<file path="src/rtl/tone_meter.sv">
// rtl/tone_meter.sv - period and peak meter for a 12-bit offset-binary tone
// Finds rising mid-level crossings with hysteresis and measures NCYC periods.
module tone_meter #(
   parameter int W     = 12,
   parameter int MID   = 2048,
   parameter int HYST  = 64,
   parameter int CNT_W = 16,
   parameter int NCYC  = 1
) (
   input  logic             clk,
   input  logic             rst,
   input  logic             start,
   input  logic [W-1:0]     sample_in,
   input  logic             sample_valid,
   output logic             busy,
   output logic             result_valid,
   output logic [CNT_W-1:0] period,
   output logic [W-1:0]     peak_max,
   output logic [W-1:0]     peak_min,
   output logic             timeout
);

   localparam logic [W-1:0]     LO_THR  = W'(MID - HYST);
   localparam logic [W-1:0]     HI_THR  = W'(MID + HYST);
   localparam logic [CNT_W-1:0] CNT_MAX = '1;
   localparam logic [7:0]       NCYC_L  = 8'(NCYC);

   typedef enum logic [2:0] {S_IDLE, S_ARM, S_SYNC, S_MEASURE, S_DONE} state_t;

   state_t           state_q;
   logic             armed_q;
   logic [CNT_W-1:0] cnt_q;
   logic [7:0]       cyc_q;
   logic [W-1:0]     max_q, min_q;
   logic             busy_q, result_valid_q, timeout_q;
   logic [CNT_W-1:0] period_q;
   logic [W-1:0]     peak_max_q, peak_min_q;

   logic             below, rise;
   logic [CNT_W-1:0] cnt_d;
   logic [7:0]       cyc_d;
   logic [W-1:0]     max_d, min_d;

   // below/above are mutually exclusive because the thresholds straddle MID
   assign below = sample_valid && (sample_in < LO_THR);
   assign rise  = sample_valid && (sample_in >= HI_THR) && armed_q;
   assign cnt_d = cnt_q + 1'b1;
   assign cyc_d = cyc_q + 8'd1;
   assign max_d = (sample_in > max_q) ? sample_in : max_q;
   assign min_d = (sample_in < min_q) ? sample_in : min_q;

   always_ff @(posedge clk or negedge rst) begin
      if (!rst) begin
         state_q        <= S_IDLE;
         armed_q        <= 1'b0;
         cnt_q          <= '0;
         cyc_q          <= '0;
         max_q          <= '0;
         min_q          <= '0;
         busy_q         <= 1'b0;
         result_valid_q <= 1'b0;
         timeout_q      <= 1'b0;
         period_q       <= '0;
         peak_max_q     <= '0;
         peak_min_q     <= '0;
      end else begin
         result_valid_q <= 1'b0;
         case (state_q)
            S_IDLE: begin
               if (start) begin
                  state_q <= S_ARM;
                  busy_q  <= 1'b1;
               end
            end
            S_ARM: begin
               if (below) begin
                  state_q <= S_SYNC;
                  armed_q <= 1'b1;
                  cnt_q   <= '0;
               end
            end
            S_SYNC: begin
               if (sample_valid) begin
                  if (rise) begin
                     state_q <= S_MEASURE;
                     armed_q <= 1'b0;
                     cnt_q   <= '0;
                     cyc_q   <= '0;
                     max_q   <= sample_in;
                     min_q   <= sample_in;
                  end else if (cnt_d == CNT_MAX) begin
                     state_q        <= S_DONE;
                     busy_q         <= 1'b0;
                     result_valid_q <= 1'b1;
                     timeout_q      <= 1'b1;
                     period_q       <= CNT_MAX;
                     peak_max_q     <= '0;
                     peak_min_q     <= '0;
                  end else begin
                     cnt_q <= cnt_d;
                  end
               end
            end
            S_MEASURE: begin
               if (sample_valid) begin
                  cnt_q <= cnt_d;
                  max_q <= max_d;
                  min_q <= min_d;
                  if (below) begin
                     armed_q <= 1'b1;
                  end else if (rise) begin
                     armed_q <= 1'b0;
                     cyc_q   <= cyc_d;
                  end
                  // a completing crossing wins over a simultaneous counter saturation
                  if ((rise && (cyc_d == NCYC_L)) || (cnt_d == CNT_MAX)) begin
                     state_q        <= S_DONE;
                     busy_q         <= 1'b0;
                     result_valid_q <= 1'b1;
                     timeout_q      <= !(rise && (cyc_d == NCYC_L));
                     period_q       <= cnt_d;
                     peak_max_q     <= max_d;
                     peak_min_q     <= min_d;
                  end
               end
            end
            S_DONE: begin
               state_q <= S_IDLE;
            end
            default: begin
               state_q <= S_IDLE;
            end
         endcase
      end
   end

   assign busy         = busy_q;
   assign result_valid = result_valid_q;
   assign period       = period_q;
   assign peak_max     = peak_max_q;
   assign peak_min     = peak_min_q;
   assign timeout      = timeout_q;

endmodule
</file>
<file path="config.mk">
export PLATFORM = ihp-sg13g2
export DESIGN_NAME = tone_meter
export DESIGN_NICKNAME = d
export VERILOG_FILES = /design/src/rtl/tone_meter.sv
export SDC_FILE = /design/constraint.sdc
export NUM_CORES = 1
export LEC_CHECK = 0
export BUFFER_PORTS_ARGS = -buffer_cell sg13g2_buf_4
export CORE_ASPECT_RATIO = 0.9
export CORE_MARGIN = 20
export CORE_UTILIZATION = 55
export CTS_CLUSTER_SIZE = 6
export DETAILED_ROUTE_END_ITERATION = 8
export PLACE_DENSITY = 0.77
export SETUP_SLACK_MARGIN = 0.2
export SLEW_MARGIN = 25
export SYNTH_ARGS = -nofsm -noshare
export SYNTH_HDL_FRONTEND = slang
export SYNTH_SLANG_ARGS = --single-unit
export TNS_END_PERCENT = 10
</file>
<file path="constraint.sdc">
create_clock -name clk -period 2.9 [get_ports clk]
set_input_delay 0.29 -clock clk [delete_from_list [all_inputs] [get_ports clk]]
set_output_delay 0.29 -clock clk [all_outputs]
set_load 0.05 [all_outputs]
</file>
* Word level (Yosys, flattened, before mapping) *
Index checks and enable logic that the tools add are counted.

word-level totals
  flip-flop bits (word level) = 95
  bits in latches = 0
  bits in writable memories = 0
  memory bits (read-only) = 0
  input bits = 16
  word-level logic and storage cells = 120
  memories kept = 0

operators by class
  $add $sub $neg = 2
  multiply operators = 0
  div/mod/pow operators = 0
  magnitude comparators = 4
  eq/ne operators = 17
  shift operators = 0
  multiplexer cells = 68
  bitwise logic cells = 0
  reductions and logical operators = 17

operators with widths
  operator                 count
  $mux W16                 10
  $mux W12                 13
  $pmux W12 S2             4
  $pmux W16 S3             1
  $mux W8                  5
  $pmux W16 S2             1
  $mux W1                  21
  $mux W3                  7
  $ne A2 B2 Y1 const B     10
  $reduce_and A6 Y1        3
  $add A16 B1 Y16 const B  1
  $eq A16 B16 Y1 const B   1
  $pmux W8 S2              1
  $ge A12 B12 Y1 const B   1
  $gt A12 B12 Y1           1
  $lt A12 B11 Y1 const B   1
  $lt A12 B12 Y1           1
  $pmux W3 S4              1
  $add A8 B1 Y8 const B    1
  $eq A8 B1 Y1 const B     1
  $reduce_and A4 Y1        2
  $reduce_and A7 Y1        1
  $eq A3 B2 Y1 const B     2
  $ne A3 B3 Y1 const B     2
  10 further kinds         16

* Depth between registers and ports, before layout *
Gate-level depths: netlist (run 1).

  depth in word-level cells = 8
  gate-level depth with buffers = 14
  mapped depth without buffers = 8

* Worst setup path before layout (run 1) *
No wires, ideal clock.

  path type = in2reg
  from = in sample_in[8]
  to = reg peak_max_q[6] (netlist: peak_max[6])
  library setup time = 0.128 ns
  arrival time = 1.542 ns
  required time = 2.772 ns
  slack = 1.230 ns
  stages = 10
  path through = buf_1 nor2b_1 nor4_1 and4_1 and4_1 a21oi_1 nand2b_1 buf_1 mux2_1 o21ai_1

between the ends
  longest elaborated chain between the ends = 7
  elaborated cells between the ends (all ways) = 13
  classes of those cells = order compare: 2; eq/ne: 2; mux: 4; reduce/logical: 5

RTL lines
  element                             line  source
  start, declared                     13    input logic [W-1:0] sample_in,
  $ge A12 B12 Y1                      46    assign rise = sample_valid && (sample_in >= HI_THR) && armed_q;
  $logic_and A1 B1 Y1 (2 in series)   46
  $logic_and A1 B1 Y1                 116   if ((rise && (cyc_d == NCYC_L)) || (cnt_d == CNT_MAX)) begin
  $logic_or A1 B1 Y1                  116
  $ne A2 B2 Y1 (no source line)       n/a
  $reduce_and A6 Y1 (no source line)  n/a
  end signal, assigned                122   peak_max_q <= max_d;
  end, declared                       37    logic [W-1:0] peak_max_q, peak_min_q;

Parallel ways exist; a longest one is shown, timed or not. The select of a mux whose other input is x is not followed.
A chain may end at the register's enable or synchronous reset.

* Worst setup path after layout (run 1) *
  from = reg cnt_q[7]
  to = reg peak_min_q[8] (netlist: peak_min[8])

between the ends
  longest elaborated chain between the ends = 5
  elaborated cells between the ends (all ways) = 6
  classes of those cells = add/sub: 1; eq/ne: 3; reduce/logical: 2

RTL lines
  element                               line     source
  start, declared                       32       logic [CNT_W-1:0] cnt_q;
  start signal, assigned                100      cnt_q <= cnt_d;
  start signal, assigned                106      cnt_q <= cnt_d;
  $add A16 B1 Y16 *                     47       assign cnt_d = cnt_q + 1'b1;
  $eq A16 B16 Y1 *                      91, 116
  $logic_or A1 B1 Y1                    116
  $ne A2 B2 Y1 (no source line)         n/a
  $reduce_and A6 Y1 (no source line) *  n/a
  end signal, assigned                  123      peak_min_q <= min_d;
  end, declared                         37

Mark *: on every way between the ends. The rest lies on a longest branch, timed or not.

==> summary.md, run 1 <==
| Metric | Value |
|---|---|
| Final period util | `80.15%` |
| Cts repair resizes | `0` |
| Worst Path Arrival | `2.50 ns` |
| Finished Core Util | `64.84%` |
| Top cell type's share of synthesized area | `46.52%` |
| Final Hold Fails | `0` |
| Max-slew violation count | `0` |
| Yosys cell types | `32` |
| Rel. slew slack | `82.95%` |
| RSZ-0062 raised after global routing | `no` |
| Failing checks | `fanout limit` |
| R2R Path End | `peak_min[8]` |
| Die ar. | `30,590 um2` |
| Reg2Reg Setup Slack | `0.58 ns` |
| Area after DPL | `10,700 um2` |
| CTS Buf Count | `17` |
| Synthesized area per cell | `15.32 um2` |
| CP max FO | `8` |
| Tightest Pin Transition | `0.4276 ns` |
| Post-synth top flop | `dfrbpq_1` |
| Initial DRC count | `227` |
| Slowest CP cell | `nand4_1` |
| Metal2 WL | `9741 um` |
| Worst-Skew Late Latency | `0.30 ns` |
| Root buffer cell | `buf_8` |
| Finish-stage setup viols | `0` |
| Area Growth Syn to Fin | `14.47%` |
| Hold WC Path Type | `in2async` |
| Setup crit end kind | `flip-flop` |
| Starting density of the core | `56.64%` |
| Storage element area | `4654 um2` |
| Setup TNS | `0 ns` |
| Max VDD drop | `5.184 mV` |
| Multi-input gate area | `4538 um2` |
| Max-cap viol count | `0` |
| Fillers | `836` |
| Vias/cell | `6.477` |
| Drt drc | `0` |
| CTS Buffer Depth | `2` |
| 1st-pass router iterations | `4` |
| Metal4 usage | `0.05881%` |
| Max Freq | `430.2 MHz` |
| CP Capture Point | `peak_min[8]` |
| DIE HEIGHT | `168.0 um` |
| Initial antenna violation count | `0` |
| Dpl hpwl | `14,440 um` |
| R2R cell count | `12` |
| Yosys top cell by area | `dfrbpq_1` |
| Max-fanout violation count | `1` |
| Req. time, crit path | `3.08 ns` |
| Cell mode on critical path | `buf_1` |
| Total track usage | `8.472%` |
| Worst flop-to-flop path startpoint | `cnt_q[7]` |
| Metal2 Use GR | `21.45%` |
| Busiest grt layer | `Metal2` |
| CTS tree | `built` |
| Global-route wire length before repair | `30,360 um` |
| Result of the run | `complete, but fails checks` |
| Largest net degree at the start of global routing | `17` |
| Io pins | `59` |
| Htree depth | `4` |
| Gr ovfl total | `0` |
| Startpoint Class | `flip-flop` |
| Via count | `4,728` |
| Ys Warns | `1` |
| Crit path launch | `cnt_q[7]` |
| Cells after Synth | `653` |
| CTS Sinks | `95` |
| Most common cell in the netlist | `dfrbpq_1` |
| Number of hold buffers added after cts | `0` |
| Final instance area | `11,450 um2` |
| Wire length per cell | `25.79 um` |
| Post-CTS setup buffers | `0` |
| Gpl congestion | `0.4997` |
| Worst path cell trace | `nand4_1 > or3_1 > o21ai_1 > a21oi_1 > o21ai_1 > buf_1 > and2_1 > buf_1 > buf_1 > buf_1 > nand2_1 > nand3_1` |
| Diodes inserted | `0` |
| I/O Buffers | `58` |
| Metal4 routed WL | `565 um` |
| Clk_skew | `0.01099 ns` |
| Post-Syn Nets | `669` |
| Vias in the first global route | `4,733` |
| Share of post-route cells with drive strength above 1 | `10.82%` |
| Layout net count | `747` |
| Detailed-routed wire length on Metal3 | `8507 um` |
| Crit path time final | `2.324 ns` |
| Tapcells | `0` |
| Synth Cell Area | `10,000 um2` |
| Die X | `182.2 um` |
| Reg clk slew, reported paths | `0.03 ns` |
| Leak pwr | `472.6 nW` |
| Row cnt | `33` |
| DRT Wirelength | `18,830 um` |
| Synth top cells by count | `95 x dfrbpq_1, 87 x o21ai_1, 80 x nand2_1, 49 x a21oi_1, 46 x inv_1` |
| Sequential fraction of the synthesis area | `46.52%` |
| Slowest stage delay, CP | `0.32 ns` |
| Metal3 Track Usage GR | `13.33%` |
| Placeable core region | `17,660 um2` |
| FF+latch count, synth | `95` |
| DRT antenna net count | `0` |
| Crit path kind | `reg2reg` |
| Dominant cells by area after synthesis | `dfrbpq_1 47%, o21ai_1 7.9%, mux2_1 6.7%, nand2_1 5.8%, a21oi_1 4.4%` |
| Power Density | `397.6 nW/um2` |
==> final cells by class <==
cell class | instances | area share (%)
clock buffer | 17 | 6.543
clock inverter | 1 | 0.04753
inverter | 46 | 2.186
multi-input combinational | 456 | 39.62
sequential | 95 | 40.64
timing repair buffer | 115 | 10.96
==> stage by stage <==
step / power, mW / hold WS, ns / instances / setup WS (ns)
finish: 4.554 / 0.1937 / 730 / 0.5757
global route: 4.734 / 0.1766 / 730 / 0.3688
CTS: 4.567 / 0.1936 / 730 / 0.6247
detailed placement: 3.334 / 0.2806 / 712 / 0.6520
global placement: 3.293 / 0.2758 / 712 / 0.7770
floorplan: 3.033 / 0.2627 / 653 / 1.230
==> power breakdown <==
group | total, mW | internal [mW] | switching [mW]
Clock | 1.22 | 0.826 | 0.397
Combinational | 1.03 | 0.438 | 0.595
Sequential | 2.30 | 2.14 | 0.158
==> registers in the layout, indices dropped and copies added, names as in the netlist <==
register / cells
cnt_q: 16
period: 16
max_q: 12
min_q: 12
peak_max: 12
peak_min: 12
cyc_q: 8
state_q: 3
armed_q: 1
busy: 1
result_valid: 1
timeout: 1
==> routing by layer <==
layer | part of all wire (%) | up-vias
Metal1 | - | 2453
Metal2 | 52 | 2144
Metal3 | 45 | 129
Metal4 | 3.0 | 2
Metal5 | 0.064 | -
==> how the worst min path moves through the flow <==
stage,startpoint,to,depth (start not counted)
2_1_floorplan,armed_q,armed_q,2
3_3_place_gp,peak_max[2],peak_max[2],2
3_5_place_dp,peak_max[0],peak_max[0],2
4_1_cts,sample_in[8],max_q[8],2
5_1_grt,rst,cyc_q[4],1
6_report,rst,cyc_q[4],1
==> cells by family after synthesis <==
logic type | synth area share (%)
AOI/OAI and AO/OA | 14.94
and+or+nand+nor | 22.54
muxes | 6.710
buffers and inverters | 8.125
DFF | 46.52
xor gates and xnor gates | 1.161
==> layout by cell type, fill, tap and decap left out, drive strengths merged, types with 9 or more instances in the layout <==
cell type / instances
buf: 132
dfrbpq: 95
o21ai: 87
nand2: 81
a21oi: 50
inv: 47
mux2: 37
nor2: 36
nand3: 27
nand2b: 24
nor3: 13
and2: 12
nor2b: 12
or4: 11
or2: 9
==> worst max-delay path, delay by kind of cell (launching register included) <==
family	cells	cell delay, ns
flops	1	0.23
buf+inv	4	0.70
compound gates	3	0.45
simple gates	5	0.83
Power figures use the tool's default switching activity.
==> run 2: changes to the inputs <==
ABC_AREA = 1   (was default)
clock period = 2.3 ns   (was 2.9 ns; I/O delays follow)
==> summary.md, run 2 <==
| Metric | Value |
|---|---|
| Result of the run | `complete, but fails checks` |
| Failing checks | `fanout limit` |
| FF+latch count, synth | `95 (unchanged)` |
| CTS Buf Count | `17 (unchanged)` |
| Post-synth top flop | `dfrbpq_1` |
| Yosys top cell by area | `dfrbpq_1` |
| Final WS setup | `0.2978 ns (-0.2779 ns)` |
| CP max FO | `8 (unchanged)` |
| Worst flop-to-flop path startpoint | `cnt_q[1]` |
| Starting density of the core | `57.41% (+0.77 points)` |
| Dpl hpwl | `15,050 um (+4.2%)` |
| Slowest stage delay, CP | `0.21 ns (-0.11 ns)` |
| Htree depth | `4 (unchanged)` |
| Worst Path Arrival | `2.18 ns (-0.32 ns)` |
| Top cell type's share of synthesized area | `45.13% (-1.4 points)` |
| CTS tree | `built` |
| Max-cap viol count | `0 (unchanged)` |
| Slowest CP cell | `dfrbpq_2` |
| Die X | `184.3 um (+1.2%)` |
| Wire length per cell | `22.68 um (-12%)` |
| Power Density | `650.4 nW/um2 (+64%)` |
| Tapcells | `0 (unchanged)` |
| Startpoint Class | `flip-flop` |
| Gr ovfl total | `0 (unchanged)` |
| Dominant cells by area after synthesis | `dfrbpq_1 45%, nand2_1 12%, nand2_2 8.6%, a21oi_1 5.1%, nand3_1 4.0%` |
| Max-fanout violation count | `1 (unchanged)` |
| Total track usage | `8.471% (about the same)` |
| Worst-Skew Late Latency | `0.29 ns (about the same)` |
| CTS Buffer Depth | `2 (unchanged)` |
| Synth Cell Area | `10,310 um2 (+3.1%)` |
| Cells after Synth | `732 (+12%)` |
| Drt drc | `0 (unchanged)` |
| Layout net count | `860 (+15%)` |
| Placeable core region | `17,960 um2 (+1.7%)` |
| Tightest Pin Transition | `0.3322 ns (-0.09542 ns)` |
| DIE HEIGHT | `169.9 um (+1.2%)` |
| Synthesized area per cell | `14.09 um2 (-8.0%)` |
| Final Hold Fails | `0 (unchanged)` |
| Gpl congestion | `0.4976 (-0.42%)` |
| Hold WC Path Type | `in2async` |
| Max-slew violation count | `0 (unchanged)` |
| Commonest non-fill, non-tap cell in the layout | `nand2_1` |
| Number of hold buffers added after cts | `0 (unchanged)` |
| I/O Buffers | `58 (unchanged)` |
| Setup crit end kind | `flip-flop` |
| Final period util | `87.05% (+6.9 points)` |
| Commonest non-fill, non-tap cells in the layout | `166 x nand2_1, 91 x dfrbpq_1, 81 x nand2_2` |
| Io pins | `59 (unchanged)` |
| Synth top cells by count | `166 x nand2_1, 95 x dfrbpq_1, 81 x nand2_2, 71 x inv_1, 58 x a21oi_1` |
| Req. time, crit path | `2.48 ns (-0.60 ns)` |
| Dpl ws | `-0.06922 ns (-0.7212 ns)` |
| Via count | `5,090 (+7.7%)` |
| Initial antenna violation count | `0 (unchanged)` |
| Largest net degree at the start of global routing | `17 (unchanged)` |
| Ys Warns | `1 (unchanged)` |
| Clk_skew | `0.009521 ns (-0.001466 ns)` |
| Most common cell in the netlist | `nand2_1` |
| Finish-stage setup viols | `0 (unchanged)` |
| Reg clk slew, reported paths | `0.03 ns (about the same)` |
| Root buffer cell | `buf_8` |
| Worst path cell trace | `nand2_2 > nor3_2 > nand4_1 > buf_1 > buf_1 > xnor2_1 > nor3_1 > nand2_1 > nor3_2 > nand2_2 > nand2_2 > nand3b_1 > buf_1 > buf_1 > nand2_1 > nand2_2` |
| Diodes inserted | `0 (unchanged)` |
| Row cnt | `33 (unchanged)` |
| Leak pwr | `456.5 nW (-3.4%)` |
| Vias in the first global route | `5,196 (+9.8%)` |
| DRT Wirelength | `19,120 um (+1.5%)` |
| Dpl cells | `812 (+14%)` |
| Yosys cell types | `28 (-13%)` |
| Crit path time final | `2.002 ns (-0.3221 ns)` |
| DRT antenna net count | `0 (unchanged)` |
| Share of post-route cells with drive strength above 1 | `22.06% (+11 points)` |
| Sequential fraction of the synthesis area | `45.13% (-1.4 points)` |
| Fin cells | `843 (+15%)` |
| Area Growth Syn to Fin | `16.41%` |
| Initial DRC count | `259 (+14%)` |
| Vias/cell | `6.038 (-6.8%)` |
| CTS Sinks | `95 (unchanged)` |
| Crit path kind | `reg2reg` |
| Die ar. | `31,320 um2 (+2.4%)` |
| Max VDD drop | `9.536 mV (+84%)` |
| Overall power | `7.808 mW (+71%)` |
| Rel. slew slack | `86.75% (+3.8 points)` |
| RSZ-0062 raised after global routing | `yes` |
| Global-route wire length before repair | `31,260 um (+2.9%)` |
| 1st-pass router iterations | `4 (unchanged)` |
| Post-Syn Nets | `748 (+12%)` |
| Crit path launch | `cnt_q[1]` |
| Max Freq | `499.5 MHz (+16%)` |
run 2: worst max-delay path: cells and delay by family (launching register included):
| kind | cells | cell delay (ns) |
|---|---|---|
| XOR/XNOR | 1 | 0.13 |
| buffers and inverters | 4 | 0.46 |
| flip-flops | 1 | 0.21 |
| AND/OR/NAND/NOR | 11 | 1.08 |
run 2: through the flow:
stage / cell area [um2] / util [%] / TNS (ns) / hold WS (ns)
after global routing: 12010 / 66.84 / 0 / 0.1116
final: 12010 / 66.84 / 0 / 0.1394
after floorplan: 10310 / - / 0 / 0.2665
after global placement: 11100 / 61.77 / 0 / 0.2830
after detailed placement: 11100 / 61.77 / -1.541 / 0.2813
after CTS: 11900 / 66.27 / 0 / 0.1166
run 2: kinds of logic after synthesis:
logic type,synth area share [%]
AO/OA/AOI/OAI,9.672
XOR/XNOR,2.111
buffers and inverters,8.744
AND/OR/NAND/NOR,34.34
flip-flops,45.13
run 2: final cells by class:
| type | count | area [um2] |
|---|---|---|
| clock inverters | 1 | 5.443 |
| multi-input cells | 532 | 4761 |
| inverters | 71 | 388.3 |
| clock buffers | 17 | 749.3 |
| repair buffers | 127 | 1441 |
| fillers | 883 | 5957 |
| flip-flops and latches | 95 | 4661 |
run 2: layer usage:
| layer | wire (um) | global-route usage [%] | share of wire, % |
|---|---|---|---|
| Metal5 | 22 | 0 | 0.12 |
| Metal3 | 9140 | 14.45 | 48 |
| Metal4 | 678 | 0.2179 | 3.5 |
| Metal2 | 9274 | 19.83 | 49 |
run 2: power by group:
group	internal [mW]	switching, mW
Clock	1.04	0.483
Sequential	3.13	0.266
Combinational	1.05	1.83
Total	5.23	2.58
run 2: path summary, 6_finish.rpt:
path                           endpoint  slack, ns  cells after the start
setup / recovery           peak_max[10]       0.30                     16
hold / removal                period[3]       0.14                      1
setup reg to reg           peak_max[10]       0.30                     16
hold reg to reg                cnt_q[9]       0.29                      2
max in group asynchronous   peak_min[1]       1.49                      4
min in group clk              max_q[11]       0.14                      3
run 2: repair_timing:
item	in CTS	in global routing
pin swaps	3	6
hold endpoints to repair	0	0
gates resized for setup	0	15
endpoints found under the setup margin	58	58
setup buffers	5	8
==> run 3: changes to the inputs <==
ABC_AREA = default   (was 1)
==> summary.md, run 3 (synthesized netlist as in run 1, its figures left out) <==
| Metric | Value |
|---|---|
| Initial DRC count | `293 (+13%)` |
| Commonest non-fill, non-tap cells in the layout | `95 x dfrbpq_1, 87 x o21ai_1, 80 x nand2_1` |
| CTS Buf Count | `17 (unchanged)` |
| Initial antenna violation count | `0 (unchanged)` |
| Total track usage | `8.280% (-0.19 points)` |
| Wire length per cell | `24.97 um (+10%)` |
| Metal2 WL | `9364 um (+0.97%)` |
| Worst path cell trace | `and4_1 > nand2_2 > o21ai_1 > a21oi_1 > o21ai_1 > nand2_1 > buf_2 > buf_1 > nor2_1 > a21oi_1` |
| Finish-stage setup viols | `0 (unchanged)` |
| Largest net degree at the start of global routing | `17 (unchanged)` |
| Clk_skew | `0.009332 ns (-0.0001886 ns)` |
| DIE HEIGHT | `168.0 um (-1.2%)` |
| Largest delay share family, worst path | `simple AND/OR/NAND/NOR gates` |
| Rel. slew slack | `86.20% (-0.55 points)` |
| CP Buf/Inv Count | `2 (-2)` |
| Leak pwr | `462.7 nW (+1.4%)` |
| Metal4 routed WL | `661 um (-2.5%)` |
| Dpl hpwl | `14,190 um (-5.7%)` |
| Global-route wire length before repair | `30,070 um (-3.8%)` |
| Die X | `182.2 um (-1.2%)` |
| Htree depth | `4 (unchanged)` |
| CTS tree | `built` |
| Hold WC Path Type | `in2async` |
| Req. time, crit path | `2.48 ns (about the same)` |
| Reg clk slew, reported paths | `0.03 ns (about the same)` |
| Crit path time final | `2.042 ns (+0.03973 ns)` |
| I/O Buffers | `58 (unchanged)` |
| Reg2Reg Setup Slack | `0.26 ns (-0.04 ns)` |
| Worst Path Arrival | `2.22 ns (+0.04 ns)` |
| Setup TNS | `0 ns (unchanged)` |
| Power Density | `496.9 nW/um2 (-24%)` |
| Setup crit end kind | `flip-flop` |
| CP max FO | `7 (-1)` |
| Row cnt | `33 (unchanged)` |
| CTS Sinks | `95 (unchanged)` |
| Slowest stage delay, CP | `0.34 ns (+0.13 ns)` |
| Area after DPL | `10,750 um2 (-3.1%)` |
| Max-fanout violation count | `1 (unchanged)` |
| Final period util | `88.78% (+1.7 points)` |
| Gpl congestion | `0.4983 (+0.14%)` |
| Startpoint Class | `flip-flop` |
| DRT Wirelength | `18,430 um (-3.6%)` |
| Fillers | `877 (-0.68%)` |
| Drt drc | `0 (unchanged)` |
| Result of the run | `complete, but fails checks` |
| 1st-pass router iterations | `4 (unchanged)` |
| Detailed-routed wire length on Metal3 | `8400 um (-8.1%)` |
| Share of post-route cells with drive strength above 1 | `11.52% (-11 points)` |
| Commonest non-fill, non-tap cell in the layout | `dfrbpq_1` |
| CTS Buffer Depth | `2 (unchanged)` |
| Vias/cell | `6.600 (+9.3%)` |
| Die ar. | `30,590 um2 (-2.3%)` |
| Area Growth Syn to Fin | `15.16%` |
| Final instance area | `11,520 um2 (-4.0%)` |
| Placeable core region | `17,660 um2 (-1.7%)` |
| RSZ-0062 raised after global routing | `yes` |
| Gr ovfl total | `0 (unchanged)` |
| Tightest Pin Transition | `0.3461 ns (+0.01389 ns)` |
| Max VDD drop | `9.268 mV (-2.8%)` |
| Failing checks | `fanout limit` |
| Io pins | `59 (unchanged)` |
| Number of hold buffers added after cts | `0 (unchanged)` |
| Worst-Skew Late Latency | `0.30 ns (about the same)` |
| Via count | `4,871 (-4.3%)` |
| Crit path kind | `reg2reg` |
| Layout net count | `755 (-12%)` |
| Root buffer cell | `buf_8` |
| Slowest CP cell | `nand2_1` |
| Tapcells | `0 (unchanged)` |
| Final Hold Fails | `0 (unchanged)` |
| DRT antenna net count | `0 (unchanged)` |
| Max-slew violation count | `0 (unchanged)` |
| Starting density of the core | `56.64% (-0.77 points)` |
| Max-cap viol count | `0 (unchanged)` |
| Vias in the first global route | `4,837 (-6.9%)` |
| Diodes inserted | `0 (unchanged)` |
| Max Freq | `489.7 MHz (-1.9%)` |
==> run 3: cell count changes in the layout (fill, tap and decap cells not counted), moves of 14 or more <==
cell,before,now
nand2_1,166,80
nand2_2,81,1
o21ai_1,32,87
mux2_1,0,37
inv_1,71,47
nand3_1,46,27
nor2_1,48,34
==> run 3: cell type report <==
type	count	area [um2]	share of cell area, %
Clock buffer	17	749.3	6.504
Clock inverter	1	5.443	0.04724
Inverter	46	250.4	2.173
Multi-Input combinational cell	456	4540	39.40
Sequential cell	95	4654	40.39
Timing Repair Buffer	123	1323	11.48
==> run 3: layer usage <==
metal,up-vias,part of all wire (%),GRT usage [%]
Metal5,-,0,0
Metal3,139,46,13.26
Metal2,2270,51,20.71
Metal1,2462,-,-
Metal4,0,3.6,0
==> run 3: worst paths after layout <==
| check | startpoint | end | cells after the start |
|---|---|---|---|
| max | cnt_q[2] | period[6] | 10 |
| min | rst | cnt_q[0] | 1 |
| max reg2reg | cnt_q[2] | period[6] | 10 |
| min reg2reg | peak_max[3] | peak_max[3] | 2 |
| max in group asynchronous | rst | max_q[7] | 4 |
| min in group clk | sample_in[8] | max_q[8] | 2 |
==> run 3: what timing repair did <==
item,4_1_cts,5_1_grt
setup buffers,0,1
resized for setup,0,3
setup endpoints to repair,0,29
==> run 3: report_power, final <==
part / internal (mW) / switching (mW)
logic: 0.555 / 0.746
registers: 2.70 / 0.199
clock network: 1.04 / 0.485
==> run 3: per-stage QoR <==
stage	util, %	instances	hold WS [ns]	setup WS, ns	power [mW]
2_1_floorplan	-	653	0.2627	0.6714	3.825
3_5_place_dp	60.88	719	0.2801	0.2518	4.197
3_3_place_gp	60.88	719	0.2783	0.3472	4.154
5_1_grt	65.23	738	0.1279	0.1074	5.947
6_report	65.23	738	0.1434	0.2581	5.725
4_1_cts	65.16	737	0.1293	0.2563	5.734
